### src/rtl/ex_ic_queue.sv
// ex_ic_queue: completion buffer between the execute and complete stages.
// It takes up to two results per cycle (ALU on port 0, multiplier on port 1) and
// hands one per cycle to the complete stage. Optional macro: EX_IC_QUEUE_BYPASS_EN.

package ex_ic_queue_pkg;
    typedef struct packed {
        logic [31:0] result;
        logic [5:0]  dest_tag;
        logic [4:0]  rob_idx;
        logic        exception;
    } EX_IC_PACKET;

    localparam int unsigned EX_IC_PACKET_W = $bits(EX_IC_PACKET);
endpackage

module ex_ic_queue #(
    parameter int unsigned DEPTH = 4
) (
    input  logic                                      clock,
    input  logic                                      reset,
    input  logic                                      flush,
    input  logic                                      in0_valid,
    input  logic [ex_ic_queue_pkg::EX_IC_PACKET_W-1:0] in0_packet,
    output logic                                      in0_ready,
    input  logic                                      in1_valid,
    input  logic [ex_ic_queue_pkg::EX_IC_PACKET_W-1:0] in1_packet,
    output logic                                      in1_ready,
    output logic                                      out_valid,
    output logic [ex_ic_queue_pkg::EX_IC_PACKET_W-1:0] out_packet,
    input  logic                                      out_ready,
    output logic [$clog2(DEPTH+1)-1:0]                count
);

    localparam int unsigned PKT_W = ex_ic_queue_pkg::EX_IC_PACKET_W;
    localparam int unsigned PTR_W = $clog2(DEPTH);
    localparam int unsigned CNT_W = $clog2(DEPTH+1);

    logic [PKT_W-1:0] entry [DEPTH];
    logic [PTR_W-1:0] head;
    logic [PTR_W-1:0] tail;
    logic [PTR_W-1:0] tail_p1;
    logic [CNT_W-1:0] occ;
    logic [CNT_W-1:0] nxt_occ;
    logic             rdy0_q;
    logic             rdy1_q;
    logic             enq0;
    logic             enq1;
    logic             wr0;
    logic             deq;
    logic             stored;

    // Ready flags are registered copies of the next occupancy, so they are 0
    // throughout reset and never see a same-cycle dequeue.
    assign in0_ready = rdy0_q;
    assign in1_ready = rdy1_q;
    assign count     = occ;
    assign stored    = (occ != '0);
    assign tail_p1   = tail + PTR_W'(1);
    assign enq0      = in0_valid & rdy0_q;
    assign enq1      = in1_valid & rdy1_q;
    assign deq       = stored & out_ready;

`ifdef EX_IC_QUEUE_BYPASS_EN
    logic bypass;

    // rdy0_q gates the bypass so the outputs stay at reset values while in reset.
    assign bypass     = ~stored & ~flush & in0_valid & rdy0_q;
    assign wr0        = enq0 & ~(bypass & out_ready);
    assign out_valid  = stored | bypass;
    assign out_packet = (~stored & bypass) ? in0_packet : entry[head];
`else
    assign wr0        = enq0;
    assign out_valid  = stored;
    assign out_packet = entry[head];
`endif

    always_comb begin
        nxt_occ = occ;
        if (flush) begin
            nxt_occ = '0;
        end else begin
            nxt_occ = occ + CNT_W'(wr0) + CNT_W'(enq1) - CNT_W'(deq);
        end
    end

    always_ff @(posedge clock or negedge reset) begin
        if (!reset) begin
            head   <= '0;
            tail   <= '0;
            occ    <= '0;
            rdy0_q <= 1'b0;
            rdy1_q <= 1'b0;
            for (int unsigned i = 0; i < DEPTH; i++) begin
                entry[i] <= '0;
            end
        end else begin
            occ    <= nxt_occ;
            rdy0_q <= (nxt_occ < CNT_W'(DEPTH));
            rdy1_q <= (nxt_occ < CNT_W'(DEPTH-1));
            if (flush) begin
                head <= '0;
                tail <= '0;
            end else begin
                if (deq) begin
                    head <= head + PTR_W'(1);
                end
                tail <= tail + PTR_W'(wr0) + PTR_W'(enq1);
                if (wr0) begin
                    entry[tail] <= in0_packet;
                end
                // in1 lands behind in0 when both write, otherwise at tail.
                if (enq1) begin
                    entry[wr0 ? tail_p1 : tail] <= in1_packet;
                end
            end
        end
    end

endmodule

### config.mk
export PLATFORM = asap7
export DESIGN_NAME = ex_ic_queue
export DESIGN_NICKNAME = d
export VERILOG_FILES = /design/src/rtl/ex_ic_queue.sv
export SDC_FILE = /design/constraint.sdc
export NUM_CORES = 1
export LEC_CHECK = 0
export ABC_CLOCK_PERIOD_IN_PS = 365
export BUFFER_PORTS_ARGS = -buffer_cell BUFx2_ASAP7_75t_R
export CAP_MARGIN = 20
export CORE_ASPECT_RATIO = 0.7
export CORE_MARGIN = 1
export CORE_UTILIZATION = 33
export CORNER = BC
export DETAILED_ROUTE_END_ITERATION = 10
export HOLD_SLACK_MARGIN = 12.0
export PLACE_DENSITY_LB_ADDON = 0.08
export REMOVE_ABC_BUFFERS = 1
export SLEW_MARGIN = 25
export SYNTH_ARGS = -nofsm -noshare
export SYNTH_HDL_FRONTEND = slang
export SYNTH_SLANG_ARGS = --single-unit
### constraint.sdc
# times in ps, capacitances in fF
create_clock -name clock -period 365 [get_ports clock]
set_input_delay 73 -clock clock [delete_from_list [all_inputs] [get_ports clock]]
set_output_delay 73 -clock clock [all_outputs]
set_load 3 [all_outputs]
# Yosys cells after proc, flatten, opt, wreduce, memory -nomap -nowiden
# Cells that the tools add are included.
[word_totals] word_cells=50 ff_bits=185
[classes] muxes=17 add_sub_neg=7 reduce_logical=4 bitwise=6 n_lt_le_gt_ge=7
[ops] cell="two-way mux 176 bit" n=3
[ops] cell="bitwise mux 176 bit" n=2
[ops] cell="demux 44 bit (select 2 bit)" n=2
[ops] cell="two-way mux 44 bit" n=4
[ops] cell="binary-select mux 44 bit (select 2 bit)" n=1
[ops] cell=">= comparator 3 bit (second input constant)" n=3
[ops] cell="NOT 2 -> 3 bit" n=3
[ops] cell="two-way mux 2 bit" n=4
[ops] cell="adder 3 x 1 -> 3 bit" n=2
[ops] cell="less-than comparator 3 x 1 -> 1 bit (second input constant)" n=2
[ops] cell="adder 2 x 1 -> 2 bit" n=2
[ops] cell="adder 2 x 1 -> 2 bit (second input constant)" n=2
[ops] cell="AND 1 bit" n=3
[ops] cell="less-than comparator 3 x 2 -> 1 bit (second input constant)" n=1
[ops] cell="less-than comparator 3 bit (second input constant)" n=1
[ops] cell="two-way mux 3 bit" n=1
[ops] cell="nonzero test 3 bit" n=1
[ops] cell="subtractor 3 x 1 -> 3 bit" n=1
[ops] cell="logical AND 1 bit" n=2
[ops] cell="nonzero test 2 bit" n=1

# Longest topological paths before layout
# Gate-level depths: netlist of run 1.
[depth] depth_word=10 ltp_mapped=9

# Worst setup path before layout of run 1
# Ideal clock, no wire load.
[synth_timing] path_kind="register -> register" from="register occ[1], in the netlist count[1]" to="register rdy1_q, in the netlist in1_ready" slack_ps=114.6 arrival_time_ps=235.2 path_buffers=0 period_less_slack_ps=250.4 stages_incl_launch_ff=10 required_time_ps=349.8 path_cell_list="DFFASRHQNx1 -> NAND3x1 -> NAND2x1 -> XOR2x2 -> FAx1 -> FAx1 -> XNOR2x2 -> XNOR2x2 -> AND2x2 -> AOI21x1"
[synth_via] elab_chain_len=5
[synth_rtl] item="from (decl)" line_no="42" text="logic [CNT_W-1:0] occ;"
[synth_rtl] item="from (signal assigned)" line_no="97" text="occ <= nxt_occ;"
[synth_rtl] item="nonzero test 3 bit" line_no="57" text="assign stored = (occ != '0);"
[synth_rtl] item="named net out_valid" line_no="28" text="output logic out_valid,"
[synth_rtl] item="AND 1 bit" line_no="61" text="assign deq = stored & out_ready;"
[synth_rtl] item="subtractor 3 x 1 -> 3 bit" line_no="82" text="nxt_occ = occ + CNT_W'(wr0) + CNT_W'(enq1) - CNT_W'(deq);"
[synth_rtl] item="two-way mux 3 bit" line_no="79" text="if (flush) begin"
[synth_rtl] item="named net nxt_occ[2]" line_no="43" text="logic [CNT_W-1:0] nxt_occ;"
[synth_rtl] item="less-than comparator 3 x 2 -> 1 bit" line_no="99" text="rdy1_q <= (nxt_occ < CNT_W'(DEPTH-1));"
[synth_rtl] item="to (signal assigned)" line_no="99"
[synth_rtl] item="to (decl)" line_no="45" text="logic rdy1_q;"
# The timed path passes the listed nets, and every way through them passes these cells.
# A chain may end at the register's enable or synchronous reset.

# Worst setup path after layout of run 1
[layout_timing] from="register head[0]" to="output port out_packet[21] (netlist name)"
[layout_via] elab_chain_len=4
[layout_rtl] item="from (decl)" line_no="39" text="logic [PTR_W-1:0] head;"
[layout_rtl] item="from (signal assigned)" line_no="105" text="head <= head + PTR_W'(1);"
[layout_rtl] item="NOT 2 -> 3 bit (not written as such)" line_no="74" text="assign out_packet = entry[head];"
[layout_rtl] item="binary-select mux 44 bit (select 2 bit)" line_no="74"
[layout_rtl] item="two-way mux 44 bit (not written as such) (2 in series)" line_no="74"
[layout_rtl] item="to (decl)" line_no="29" text="output logic [ex_ic_queue_pkg::EX_IC_PACKET_W-1:0] out_packet,"
# No other way between the ends. The select of a mux whose other input is x is not followed.

==> tab_implementation.tex, run 1 <==
\begin{tabular}{lr}
\hline
Metric & Value \\
\hline
\multicolumn{2}{l}{\textbf{Outcome}} \\
\quad Outcome & finished clean \\
\multicolumn{2}{l}{\textbf{Yosys}} \\
\quad Gate Count Post-Synth & 901 \\
\quad Post-synthesis adder-cell area fraction & 0.416\% \\
\quad Area fraction of the dominant cell type after synthesis & a little under half \\
\quad Average cell area after synthesis & between 0.15 and 0.2 um2 \\
\quad Netlist cell types & 33 \\
\quad Basic-gate share of the synthesized area counting and, or, nand and nor cells & 7.15\% \\
\quad Complex-gate fraction of the synthesized area & 35.8\% \\
\quad Synth Warn \# & 1 \\
\quad Xor-xnor portion of the synthesized cell area & 0.653\% \\
\quad Most used flip-flop cell after synthesis & DFFASRHQNx1 \\
\quad Post-synthesis cell area & approximately 150 um2 \\
\quad Dominant combinational cell family by area after synthesis & compound AO/OA/AOI/OAI gates \\
\quad Fraction of synthesis flops using an asynchronous set or reset pin & 100\% \\
\quad Leading area contributor after synthesis & DFFASRHQNx1 \\
\quad Cells taking the most area after synthesis & DFFASRHQNx1 (48\%), AO222x2 (10\%), OAI22x1 (8.7\%), AOI21x1 (7.0\%), NAND2x1 (5.5\%) \\
\quad Flops \& latches, synth & 185 \\
\quad List of most frequent post-synthesis cells & DFFASRHQNx1 (185), INVx1 (98), NAND2x1 (92), AOI21x1 (89) \\
\quad Part of the Yosys area used for sequential elements & a little under half \\
\quad Most frequently used cell type in the post-synthesis netlist & DFFASRHQNx1 \\
\multicolumn{2}{l}{\textbf{Pwr}} \\
\quad Part of the power in the clock network & 19.6\% \\
\quad Switching power & 1.54 mW \\
\quad Power per cell area & 25,300 nW/um2 \\
\quad Switching portion of total power & 35.2\% \\
\quad Sequential power share & 34.8\% \\
\quad Internal power & 2.83 mW \\
\quad Part of the total power dissipated in combinational logic & 45.7\% \\
\quad Static Leak & 79.0 nW \\
\quad Total Power & 4.37 mW \\
\quad Largest vdd supply drop & 6510 uV \\
\multicolumn{2}{l}{\textbf{Floorplanning}} \\
\quad Overall die area & between 500 and 600 um2 \\
\quad IO Count & 144 \\
\quad Core Region & 443 um2 \\
\quad Die height & slightly below 20 um \\
\quad Initial Util & 33.3\% \\
\quad Number of core rows & 65 \\
\quad Die X & 27.3 um \\
\multicolumn{2}{l}{\textbf{STA}} \\
\quad Setup TNS Final & 0 ps \\
\quad Final Hold Vio Count & 0 \\
\quad Slew of the pin with the lowest slew margin & roughly 160 ps \\
\quad Part of the cycle the worst path needs & 93.4\% \\
\quad Tmin final & 341 ps \\
\quad Number of endpoints failing setup at the final stage & 0 \\
\quad RSZ-0062 raised after global routing & false \\
\quad Relative slew slack & 50.6\% \\
\quad Max Clock Skew & roughly 5.9 ps \\
\quad Count of final max-slew check failures & 0 \\
\quad Max frequency & $\sim$3000 MHz \\
\multicolumn{2}{l}{\textbf{Final layout}} \\
\quad N\_diodes & 0 \\
\quad Number of cells in the finished layout apart from fillers & 1,362 \\
\quad Share of layout cells above drive strength 1 & 33.3\% \\
\quad Layout-stage area growth over the synthesis result & 17.5\% \\
\quad Final Net Count & 1,284 \\
\multicolumn{2}{l}{\textbf{Global route}} \\
\quad Number of global-route vias before repair & roughly 9,600 \\
\quad Wire length of the first global-routing pass & 5990 um \\
\quad Total track usage & 9.31\% \\
\quad Maximum number of pins on one net before global-route repair & 93 \\
\quad Remaining Overflow, GRT & 0 \\
\quad Most Used Layer, Global Route & M2 \\
\quad M3 demand-to-capacity share in global routing & 17.3\% \\
\quad M4 track demand over resource in global routing & 2.19\% \\
\quad Global routing usage on M2 & 23.6\% \\
\multicolumn{2}{l}{\textbf{Drt}} \\
\quad Residual DRC count & 0 \\
\quad DR pass1 iterations & 4 \\
\quad Initial DRC Count & 339 \\
\quad Number of nets with antenna violations after detailed routing & 0 \\
\quad Vias per cell & 8.22 \\
\quad Vias & between 10,000 and 15,000 \\
\quad Average wire per standard cell & 3.03 um \\
\quad Routed WL & between 4000 and 5000 um \\
\multicolumn{2}{l}{\textbf{Setup path}} \\
\quad Setup crit start kind & flip-flop \\
\quad Critical path type & flip-flop to output port \\
\quad Required time at the endpoint of the critical path & 292 ps \\
\quad Critical path capture point type & output port \\
\quad FF-to-FF path depth & 4 \\
\quad Worst-path maximum fanout & 36 \\
\quad Arrival time of data at the critical path endpoint & 268 ps \\
\multicolumn{2}{l}{\textbf{Clocking}} \\
\quad TritonCTS buffer count & 17 \\
\quad Maximum level of the CTS H-tree & 4 \\
\quad Worst-path clk slew & 12 ps \\
\quad Max clock buf depth & 2 \\
\quad Clock Root Buffer & BUFx8 \\
\quad TritonCTS clock tree & done \\
\quad Clock Latency Late Sink & 61 ps \\
\quad Sink count of the clock tree & 185 \\
\multicolumn{2}{l}{\textbf{Flow run}} \\
\quad Max-capacitance violation count & 0 \\
\multicolumn{2}{l}{\textbf{Hold path}} \\
\quad Class of the most critical hold timing path & primary input to asynchronous set/reset pin \\
\multicolumn{2}{l}{\textbf{Placed design}} \\
\quad Count of buffers from port buffering & 143 \\
\quad Half-perimeter wire length of the detailed placement result & 2370 um \\
\quad Weighted congestion reported at the end of routability-driven placement & 0.542 \\
\quad Number of cells after detailed placement & 1,328 \\
\hline
\end{tabular}
## registers in the layout (all words and copies together), names as in the netlist
name	cells
in0_ready	1
in1_ready	1
count	3
entry	176
head	2
tail	2
## area by class of cell
class,count,area (um2)
multi-input combinational,529,64.9
timing repair buffer,168,13.6
clock inverter,5,0.379
tap,163,4.75
fill,2245,269
tie,185,8.09
clock buffer,26,6.79
inverter,101,4.51
sequential,185,70.1
## stage by stage
stage	hold WS (ps)	area (um2)	setup slack [ps]	utilization, %
finish	22.4	173	24.1	39.1
global route	23.7	173	19.1	39.1
CTS	18.7	173	19.9	39.0
detailed placement	40.4	166	80.9	37.4
global placement	40.4	166	80.7	37.4
floorplan	38.4	148	-239	-
## critical path, stage by stage, from the launching register on
cell and delay [ps]:
DFFASRHQNx1 52, BUFx3 22, BUFx3 29, OA211x2 42
AO21x1 18, BUFx2 18
## per-layer routing
metal	vias up	routed length, um
M1	3729	-
M2	6650	1770
M3	685	1890
M4	122	310
M5	4	161
M6	0	0
M7	-	0
## cell families after synthesis
| group | after synthesis |
|---|---|
| adders and majority gates | 3 |
| AOI/OAI and AO/OA | 404 |
| other | 1 |
| and+or+nand+nor | 116 |
| DFF | 185 |
| xor gates and xnor gates | 6 |
| buffers and inverters | 186 |
## power groups by stage
stage               Clock, mW  Sequential, mW  Combinational (mW)
CTS                     0.868            1.52                2.00
finish                  0.855            1.52                2.00
global placement            0            1.54                1.99
global route            0.889            1.54                2.09
floorplan                   0            1.58                1.64
detailed placement          0            1.54                1.99
## cells in the final DEF, fill, tap and decap left out, types with 3 or more instances in the layout
| cell type | instances |
|---|---|
| AND2x2 | 4 |
| AND3x2 | 3 |
| AO21x1 | 48 |
| AO222x2 | 88 |
| AOI21x1 | 89 |
| BUFx16f | 16 |
| BUFx2 | 144 |
| BUFx3 | 14 |
| BUFx6f | 10 |
| BUFx8 | 6 |
| DFFASRHQNx1 | 185 |
| FAx1 | 3 |
| INVx1 | 98 |
| INVx3 | 5 |
| NAND2x1 | 92 |
| OA211x2 | 45 |
| OA21x2 | 44 |
| OAI22x1 | 88 |
| TIEHIx1 | 185 |
| XNOR2x2 | 5 |
## final timing paths
check / from / to / slack [ps]
worst max-delay path: head[0]$_DFFE_PN0P_ / out_packet[21] / 24
worst max register to register: tail[0]$_DFF_PN0_ / entry[75]$_DFFE_PN0N_ / 98
worst min-delay path: reset / entry[175]$_DFFE_PN0N_ / 22
max in group asynchronous: reset / entry[46]$_DFFE_PN0N_ / 241
min in group clock: in1_packet[24] / entry[68]$_DFFE_PN0N_ / 26
worst min register to register: entry[44]$_DFFE_PN0N_ / entry[44]$_DFFE_PN0N_ / 41
## timing repair
action | CTS | global route
gates resized for setup | 0 | 0
setup buffers | 0 | 3
hold buffers | 0 | 0
setup endpoints to repair | 0 | 10
(Power assumes the default switching activity.)
==> inputs of run 2 (changes only) <==
- ABC_CLOCK_PERIOD_IN_PS: 365 -> 300
- GPL_ROUTABILITY_DRIVEN: default -> 1
- clock period: 365 -> 300 ps (I/O delays scaled with it)
==> run 2 against run 1 <==
Against the previous run: the run now ends with setup timing unresolved; flip-flop and latch count did not move; hold slack got worse by 7.9 ps; worst setup slack got worse by 27 ps; critical path depth up 1; core utilization grew 0.61 points; largest power group unchanged; clock power grew 18%; die area unchanged; design area up 1.5%; final cell count grew 1.2%; via count up 0.97%; sequential power rose by 22%; critical path type unchanged.
==> tab_implementation.tex, run 2 (synthesis results as in run 1) <==
\begin{tabular}{lr}
\hline
Metric & Value \\
\hline
\multicolumn{2}{l}{\textbf{Final layout}} \\
\quad N\_diodes & 0 (unchanged) \\
\quad Fill count & 2,204 (-1.8\%) \\
\quad Most frequent cells in the layout & DFFASRHQNx1 (185), TIEHIx1 (185), BUFx2 (136), INVx1 (98), AOI21x1 (89) \\
\quad Max reg flops & 176 (unchanged) \\
\quad Share of layout cells above drive strength 1 & 34.6\% (+1.3 points) \\
\quad Final Net Count & 1,300 (+1.2\%) \\
\quad Register containing the most flip-flops in the final layout & entry \\
\quad Layout-stage area growth over the synthesis result & 19.3\% \\
\multicolumn{2}{l}{\textbf{Setup path}} \\
\quad Critical path type & flip-flop to output port \\
\quad Required time at the endpoint of the critical path & 240 ps (-52 ps) \\
\quad Arrival time of data at the critical path endpoint & 243 ps (-25 ps) \\
\quad Worst reg2reg path endpoint & in1\_ready\$\_DFF\_PN0\_ \\
\quad Worst-path maximum fanout & 24 (-33\%) \\
\quad Worst setup startpoint & head[0]\$\_DFFE\_PN0P\_ \\
\quad CP endpoint & out\_packet[3] \\
\quad Setup crit start kind & flip-flop \\
\quad FF-to-FF path depth & 9 (+5) \\
\quad Worst R2R Start & count[1]\$\_DFF\_PN0\_ \\
\quad Critical path capture point type & output port \\
\quad Minimum setup slack among reg-to-reg paths & 51 ps (-47 ps) \\
\multicolumn{2}{l}{\textbf{Drt}} \\
\quad Initial DRC Count & 299 (-12\%) \\
\quad DR pass1 iterations & 4 (unchanged) \\
\quad Residual DRC count & 0 (unchanged) \\
\quad Number of nets with antenna violations after detailed routing & 0 (unchanged) \\
\quad Routed WL & 4280 um (+3.8\%) \\
\quad Vias per cell & 8.19 (-0.28\%) \\
\quad Average wire per standard cell & 3.10 um (+2.5\%) \\
\quad Vias & 11,300 (+0.97\%) \\
\multicolumn{2}{l}{\textbf{Placed design}} \\
\quad Count of buffers from port buffering & 143 (unchanged) \\
\quad Weighted congestion reported at the end of routability-driven placement & 0.553 (+1.9\%) \\
\quad Half-perimeter wire length of the detailed placement result & 2500 um (+5.8\%) \\
\quad Pre-CTS setup slack & 34.5 ps (-46.5 ps) \\
\multicolumn{2}{l}{\textbf{Floorplanning}} \\
\quad IO Count & 144 (unchanged) \\
\quad Die height & 19.7 um (unchanged) \\
\quad Initial Util & 33.3\% (unchanged) \\
\quad Core Region & 443 um2 (unchanged) \\
\quad Overall die area & 536 um2 (unchanged) \\
\quad Number of core rows & 65 (unchanged) \\
\quad Die X & 27.3 um (unchanged) \\
\multicolumn{2}{l}{\textbf{Clocking}} \\
\quad TritonCTS clock tree & done \\
\quad Worst-path clk slew & 14 ps (+2 ps) \\
\quad Max clock buf depth & 2 (unchanged) \\
\quad Clock Latency Late Sink & 61 ps (about the same) \\
\quad Sink count of the clock tree & 185 (unchanged) \\
\quad TritonCTS buffer count & 17 (unchanged) \\
\quad Maximum level of the CTS H-tree & 4 (unchanged) \\
\quad Clock Root Buffer & BUFx8 \\
\multicolumn{2}{l}{\textbf{Pwr}} \\
\quad Largest vdd supply drop & 7210 uV (+11\%) \\
\quad Power per cell area & 30,500 nW/um2 (+21\%) \\
\quad Static Leak & 82.6 nW (+4.6\%) \\
\multicolumn{2}{l}{\textbf{STA}} \\
\quad Count of final max-slew check failures & 0 (unchanged) \\
\quad Tmin final & approximately 300 ps \\
\quad Max frequency & between 3000 and 4000 MHz \\
\quad Relative slew slack & 60.9\% (+10 points) \\
\quad Slew of the pin with the lowest slew margin & 125 ps (-33.1 ps) \\
\quad Final Hold Vio Count & 0 (unchanged) \\
\quad RSZ-0062 raised after global routing & true \\
\quad Number of endpoints failing setup at the final stage & 13 (+13) \\
\quad Part of the cycle the worst path needs & 101\% \\
\quad WHS & 14.5 ps (-7.88 ps) \\
\quad Setup slack of the critical path after layout & -2.57 ps (-26.6 ps) \\
\quad Max Clock Skew & 5.65 ps (-0.233 ps) \\
\multicolumn{2}{l}{\textbf{Hold path}} \\
\quad Class of the most critical hold timing path & primary input to flip-flop \\
\quad Worst Min Path Start & in1\_packet[3] \\
\multicolumn{2}{l}{\textbf{Global route}} \\
\quad Maximum number of pins on one net before global-route repair & 85 (-8.6\%) \\
\quad Remaining Overflow, GRT & 0 (unchanged) \\
\quad Total track usage & 9.35\% (+0.037 points) \\
\quad Wire length of the first global-routing pass & 6100 um (+1.8\%) \\
\quad Number of global-route vias before repair & 9,736 (+1.2\%) \\
\multicolumn{2}{l}{\textbf{Outcome}} \\
\quad Failing checks & setup timing \\
\quad Outcome & finished, violations left \\
\multicolumn{2}{l}{\textbf{Flow run}} \\
\quad Max-capacitance violation count & 0 (unchanged) \\
\hline
\end{tabular}
==> run 2: cell count changes in the layout (fill, tap and decap cells not counted), sizes merged <==
| cell | change |
|---|---|
| INV | +5 |
| CKINVDC | +1 |
| BUF | +11 |
==> run 2: final cells by class <==
| class | count | area [um2] | share of cell area [%] |
|---|---|---|---|
| clock buffer | 21 | 5.92 | 3.37 |
| clock inverter | 11 | 1.25 | 0.713 |
| inverter | 101 | 4.51 | 2.56 |
| multi-input combinational | 529 | 65.2 | 37.1 |
| sequential | 185 | 70.1 | 39.9 |
| tap | 163 | 4.75 | 2.70 |
| tie | 185 | 8.09 | 4.60 |
| timing repair buffer | 184 | 16.0 | 9.08 |
==> run 2: how the worst min path moves through the flow <==
stage | end | slack (ps) | cells after the start
global route | entry[47]$_DFFE_PN0N_ | 13 | 3
CTS | entry[64]$_DFFE_PN0N_ | 12 | 3
global placement | entry[44]$_DFFE_PN0N_ | 40 | 1
floorplan | entry[44]$_DFFE_PN0N_ | 38 | 1
finish | entry[47]$_DFFE_PN0N_ | 15 | 3
detailed placement | entry[44]$_DFFE_PN0N_ | 40 | 1
==> run 2: report_power, final <==
| part | switching (mW) | internal, mW |
|---|---|---|
| Sequential | 0.286 | 1.57 |
| Clock | 0.427 | 0.586 |
| Combinational | 1.22 | 1.28 |
| Total | 1.94 | 3.43 |
==> run 2: timing repair <==
item | 4_1_cts | 5_1_grt
hold endpoints to repair | 12 | 0
setup buffers | 0 | 2
pin swaps | 3 | 11
resized for setup | 5 | 26
endpoints found under the setup margin | 14 | 33
hold buffers | 3 | 0
cloned | 0 | 4
==> run 2: per-stage QoR <==
step           std cells  power [mW]  setup TNS (ps)  area [um2]  utilization (%)
2_1_floorplan       1000        3.92          -17922         148                -
3_3_place_gp        1339        4.30               0         167             37.7
3_5_place_dp        1339        4.31               0         167             37.7
4_1_cts             1374        5.33               0         174             39.4
5_1_grt             1379        5.54            -176         176             39.7
6_report            1379        5.37           -14.0         176             39.7
==> run 2: worst max-delay path, cell delays in order (launching register included) <==
cell and delay, ps:
DFFASRHQNx1 52, BUFx5 30, BUFx12f 19, NAND2x1 8, OA211x2 26, AO21x1 17
BUFx2 17
==> run 2: metal layers <==
metal / GRT usage (%) / routed length, um / vias to the layer above
M3: 17.9 / 2000 / 680
M1: - / - / 3762
M2: 23.0 / 1780 / 6728
M4: 2.32 / 332 / 128
M7: 0 / 0 / -
M5: 2.63 / 173 / 0
M6: 0 / 0 / 0
==> inputs of run 3 (changes only) <==
- ABC_CLOCK_PERIOD_IN_PS: 300 -> 304
- GPL_ROUTABILITY_DRIVEN: 1 -> default
- clock period: 300 -> 304 ps (I/O delays scaled with it)
==> run 3 against run 2 <==
Against the previous run: routed wire length up 0.37%; sequential power about the same; register-to-register slack better by 2 ps; worst setup slack better by 4.5 ps; count of clock-buffer cells in the layout up 5; critical path depth down 1; clock skew down 1.1 ps; non-clock buffer count up 2; critical path type unchanged; sequential share of layout area down 0.27 points; total power up 0.13%; flip-flop and latch count unchanged; the run now ends clean.
==> tab_implementation.tex, run 3 (synthesis results as in run 1) <==
\begin{tabular}{lr}
\hline
Metric & Value \\
\hline
\multicolumn{2}{l}{\textbf{Final layout}} \\
\quad Final Net Count & 1,302 (+0.15\%) \\
\quad Register containing the most flip-flops in the final layout & entry \\
\quad Area occupied by multi-input gates & 65.5 um2 (+0.45\%) \\
\quad Most frequent cells in the layout & DFFASRHQNx1 (185), TIEHIx1 (185), BUFx2 (133), INVx1 (98), AOI21x1 (89) \\
\quad Max reg flops & 176 (unchanged) \\
\quad FF+latch area & 70.1 um2 (unchanged) \\
\quad N\_diodes & 0 (unchanged) \\
\quad Number of cells in the finished layout apart from fillers & 1,380 (+0.073\%) \\
\quad Share of layout cells above drive strength 1 & 35.1\% (+0.46 points) \\
\quad Layout-stage area growth over the synthesis result & 20.1\% \\
\quad Fill count & 2,238 (+1.5\%) \\
\multicolumn{2}{l}{\textbf{STA}} \\
\quad Number of endpoints failing setup at the final stage & 0 (-13) \\
\quad Setup TNS Final & 0 ps (+14.0 ps) \\
\quad Count of final max-slew check failures & 0 (unchanged) \\
\quad Max Clock Skew & 4.53 ps (-1.12 ps) \\
\quad Slew of the pin with the lowest slew margin & 133 ps (+7.80 ps) \\
\quad Part of the cycle the worst path needs & 99.4\% \\
\quad Relative slew slack & 58.5\% (-2.4 points) \\
\quad Final Hold Vio Count & 0 (unchanged) \\
\quad RSZ-0062 raised after global routing & true \\
\quad Tmin final & between 300 and 400 ps \\
\quad WHS & 16.5 ps (+1.98 ps) \\
\quad Max frequency & 3310 MHz \\
\multicolumn{2}{l}{\textbf{Drt}} \\
\quad Routed WL & 4300 um (+0.37\%) \\
\quad Initial DRC Count & 282 (-5.7\%) \\
\quad Residual DRC count & 0 (unchanged) \\
\quad Number of nets with antenna violations after detailed routing & 0 (unchanged) \\
\quad Average wire per standard cell & 3.11 um (+0.30\%) \\
\quad Vias per cell & 8.24 (+0.56\%) \\
\quad DR pass1 iterations & 4 (unchanged) \\
\quad Vias & 11,400 (+0.64\%) \\
\multicolumn{2}{l}{\textbf{Hold path}} \\
\quad Class of the most critical hold timing path & primary input to asynchronous set/reset pin \\
\multicolumn{2}{l}{\textbf{Setup path}} \\
\quad Arrival time of data at the critical path endpoint & 241 ps (about the same) \\
\quad Worst setup startpoint & head[0]\$\_DFFE\_PN0P\_ \\
\quad Critical path type & flip-flop to output port \\
\quad Worst-path maximum fanout & 27 (+13\%) \\
\quad Worst R2R Start & in0\_ready\$\_DFF\_PN0\_ \\
\quad Top cell family by delay on the critical path & buffers and inverters \\
\quad Setup crit start kind & flip-flop \\
\quad Number of buffers and inverters on the critical path & 3 (unchanged) \\
\quad Worst path slowest cell & DFFASRHQNx1 \\
\quad Required time at the endpoint of the critical path & 243 ps (+3 ps) \\
\quad CP dominant cell by count & BUFx3 \\
\quad Critical path capture point type & output port \\
\quad Largest incremental delay on the critical path & 48 ps (-4 ps) \\
\quad Critical path, cell by cell & BUFx3 -> BUFx24 -> OA211x2 -> AO21x1 -> BUFx3 \\
\multicolumn{2}{l}{\textbf{Global route}} \\
\quad Number of global-route vias before repair & 9,739 (+0.031\%) \\
\quad Wire length of the first global-routing pass & 6040 um (-0.90\%) \\
\quad Total track usage & 9.38\% (+0.034 points) \\
\quad Maximum number of pins on one net before global-route repair & 73 (-14\%) \\
\quad Remaining Overflow, GRT & 0 (unchanged) \\
\multicolumn{2}{l}{\textbf{Floorplanning}} \\
\quad Overall die area & 536 um2 (unchanged) \\
\quad Number of core rows & 65 (unchanged) \\
\quad Core Region & 443 um2 (unchanged) \\
\quad Initial Util & 33.3\% (unchanged) \\
\quad Die X & 27.3 um (unchanged) \\
\quad IO Count & 144 (unchanged) \\
\quad Die height & 19.7 um (unchanged) \\
\multicolumn{2}{l}{\textbf{Clocking}} \\
\quad Maximum level of the CTS H-tree & 4 (unchanged) \\
\quad Max clock buf depth & 2 (unchanged) \\
\quad TritonCTS buffer count & 17 (unchanged) \\
\quad TritonCTS clock tree & done \\
\quad Clock Root Buffer & BUFx8 \\
\quad Sink count of the clock tree & 185 (unchanged) \\
\quad Clock Latency Late Sink & 61 ps (about the same) \\
\quad Worst-path clk slew & 10 ps (-4 ps) \\
\multicolumn{2}{l}{\textbf{Pwr}} \\
\quad Switching power & 1.90 mW (-1.8\%) \\
\quad Switching portion of total power & 35.4\% (-0.71 points) \\
\quad Total Power & 5.37 mW (+0.13\%) \\
\quad Static Leak & 85.1 nW (+2.9\%) \\
\quad Power per cell area & 30,400 nW/um2 (-0.54\%) \\
\quad Largest vdd supply drop & 7580 uV (+5.2\%) \\
\quad Sequential power share & 34.1\% (-0.4 points) \\
\quad Internal power & 3.47 mW (+1.2\%) \\
\quad Part of the power in the clock network & 18.9\% (about the same) \\
\quad Part of the total power dissipated in combinational logic & 47.0\% (+0.4 points) \\
\multicolumn{2}{l}{\textbf{Outcome}} \\
\quad Outcome & finished clean \\
\multicolumn{2}{l}{\textbf{Placed design}} \\
\quad Count of buffers from port buffering & 143 (unchanged) \\
\quad Weighted congestion reported at the end of routability-driven placement & 0.548 (-0.76\%) \\
\quad Half-perimeter wire length of the detailed placement result & 2500 um (-0.27\%) \\
\quad Number of cells after detailed placement & 1,336 (-0.22\%) \\
\multicolumn{2}{l}{\textbf{Flow run}} \\
\quad Max-capacitance violation count & 0 (unchanged) \\
\hline
\end{tabular}
==> run 3: path summary, 6_finish.rpt <==
kind	endpoint	slack, ps	cells past startpoint
worst max-delay path	out_packet[8]	2	5
worst min-delay path	entry[43]$_DFFE_PN0N_	17	2
worst max register to register	in1_ready$_DFF_PN0_	53	9
worst min register to register	entry[45]$_DFFE_PN0N_	41	1
max in group asynchronous	entry[157]$_DFFE_PN0N_	215	3
min in group clock	entry[47]$_DFFE_PN0N_	17	3
==> run 3: per-layer routing <==
metal / vias to the layer above / wire [um] / GRT usage, %
M7: - / 0 / 0
M1: 3765 / - / -
M4: 130 / 367 / 2.52
M3: 773 / 2020 / 17.8
M6: 0 / 0 / 0
M2: 6700 / 1750 / 23.0
M5: 2 / 162 / 2.80
==> run 3: worst reg2reg max path, delay by kind of cell (launching register included) <==
family | cells | stage delay [ps]
AO/OA/AOI/OAI | 1 | 10
XOR/XNOR | 3 | 81
adder cells (fa/ha/maj) | 2 | 45
flip-flops | 1 | 53
AND/OR/NAND/NOR | 2 | 35
buffers and inverters | 1 | 13
==> run 3: repair_timing <==
item	in CTS	in global routing
setup buffers	3	3
hold buffers	1	0
gates cloned	1	5
pin swaps	8	13
endpoints found under the hold margin	12	0
endpoints found under the setup margin	27	32
resized for setup	2	25
==> run 3: power groups by stage <==
| stage | Combinational, mW | Clock [mW] | Sequential [mW] |
|---|---|---|---|
| after floorplan | 1.97 | 0 | 1.90 |
| after global placement | 2.42 | 0 | 1.84 |
| after detailed placement | 2.42 | 0 | 1.84 |
| after CTS | 2.44 | 1.03 | 1.82 |
| after global routing | 2.63 | 1.06 | 1.85 |
| final | 2.53 | 1.02 | 1.83 |
==> run 3: metrics by stage <==
| stage | setup WS (ps) | cell area [um2] | utilization, % |
|---|---|---|---|
| 6_report | 1.91 | 177 | 40.0 |
| 5_1_grt | -3.44 | 177 | 40.0 |
| 4_1_cts | 0.979 | 175 | 39.4 |
| 3_5_place_dp | 36.0 | 167 | 37.7 |
| 3_3_place_gp | 38.3 | 167 | 37.7 |
| 2_1_floorplan | -288 | 148 | - |
==> run 3: cell type report <==
| cell class | count | area share, % |
|---|---|---|
| well taps | 163 | 2.69 |
| repair buffers | 186 | 9.58 |
| tie cells | 185 | 4.57 |
| flip-flops and latches | 185 | 39.6 |
| clock buffers | 26 | 3.78 |
| clock inverters | 5 | 0.222 |
| inverters | 101 | 2.55 |
| multi-input cells | 529 | 37.0 |
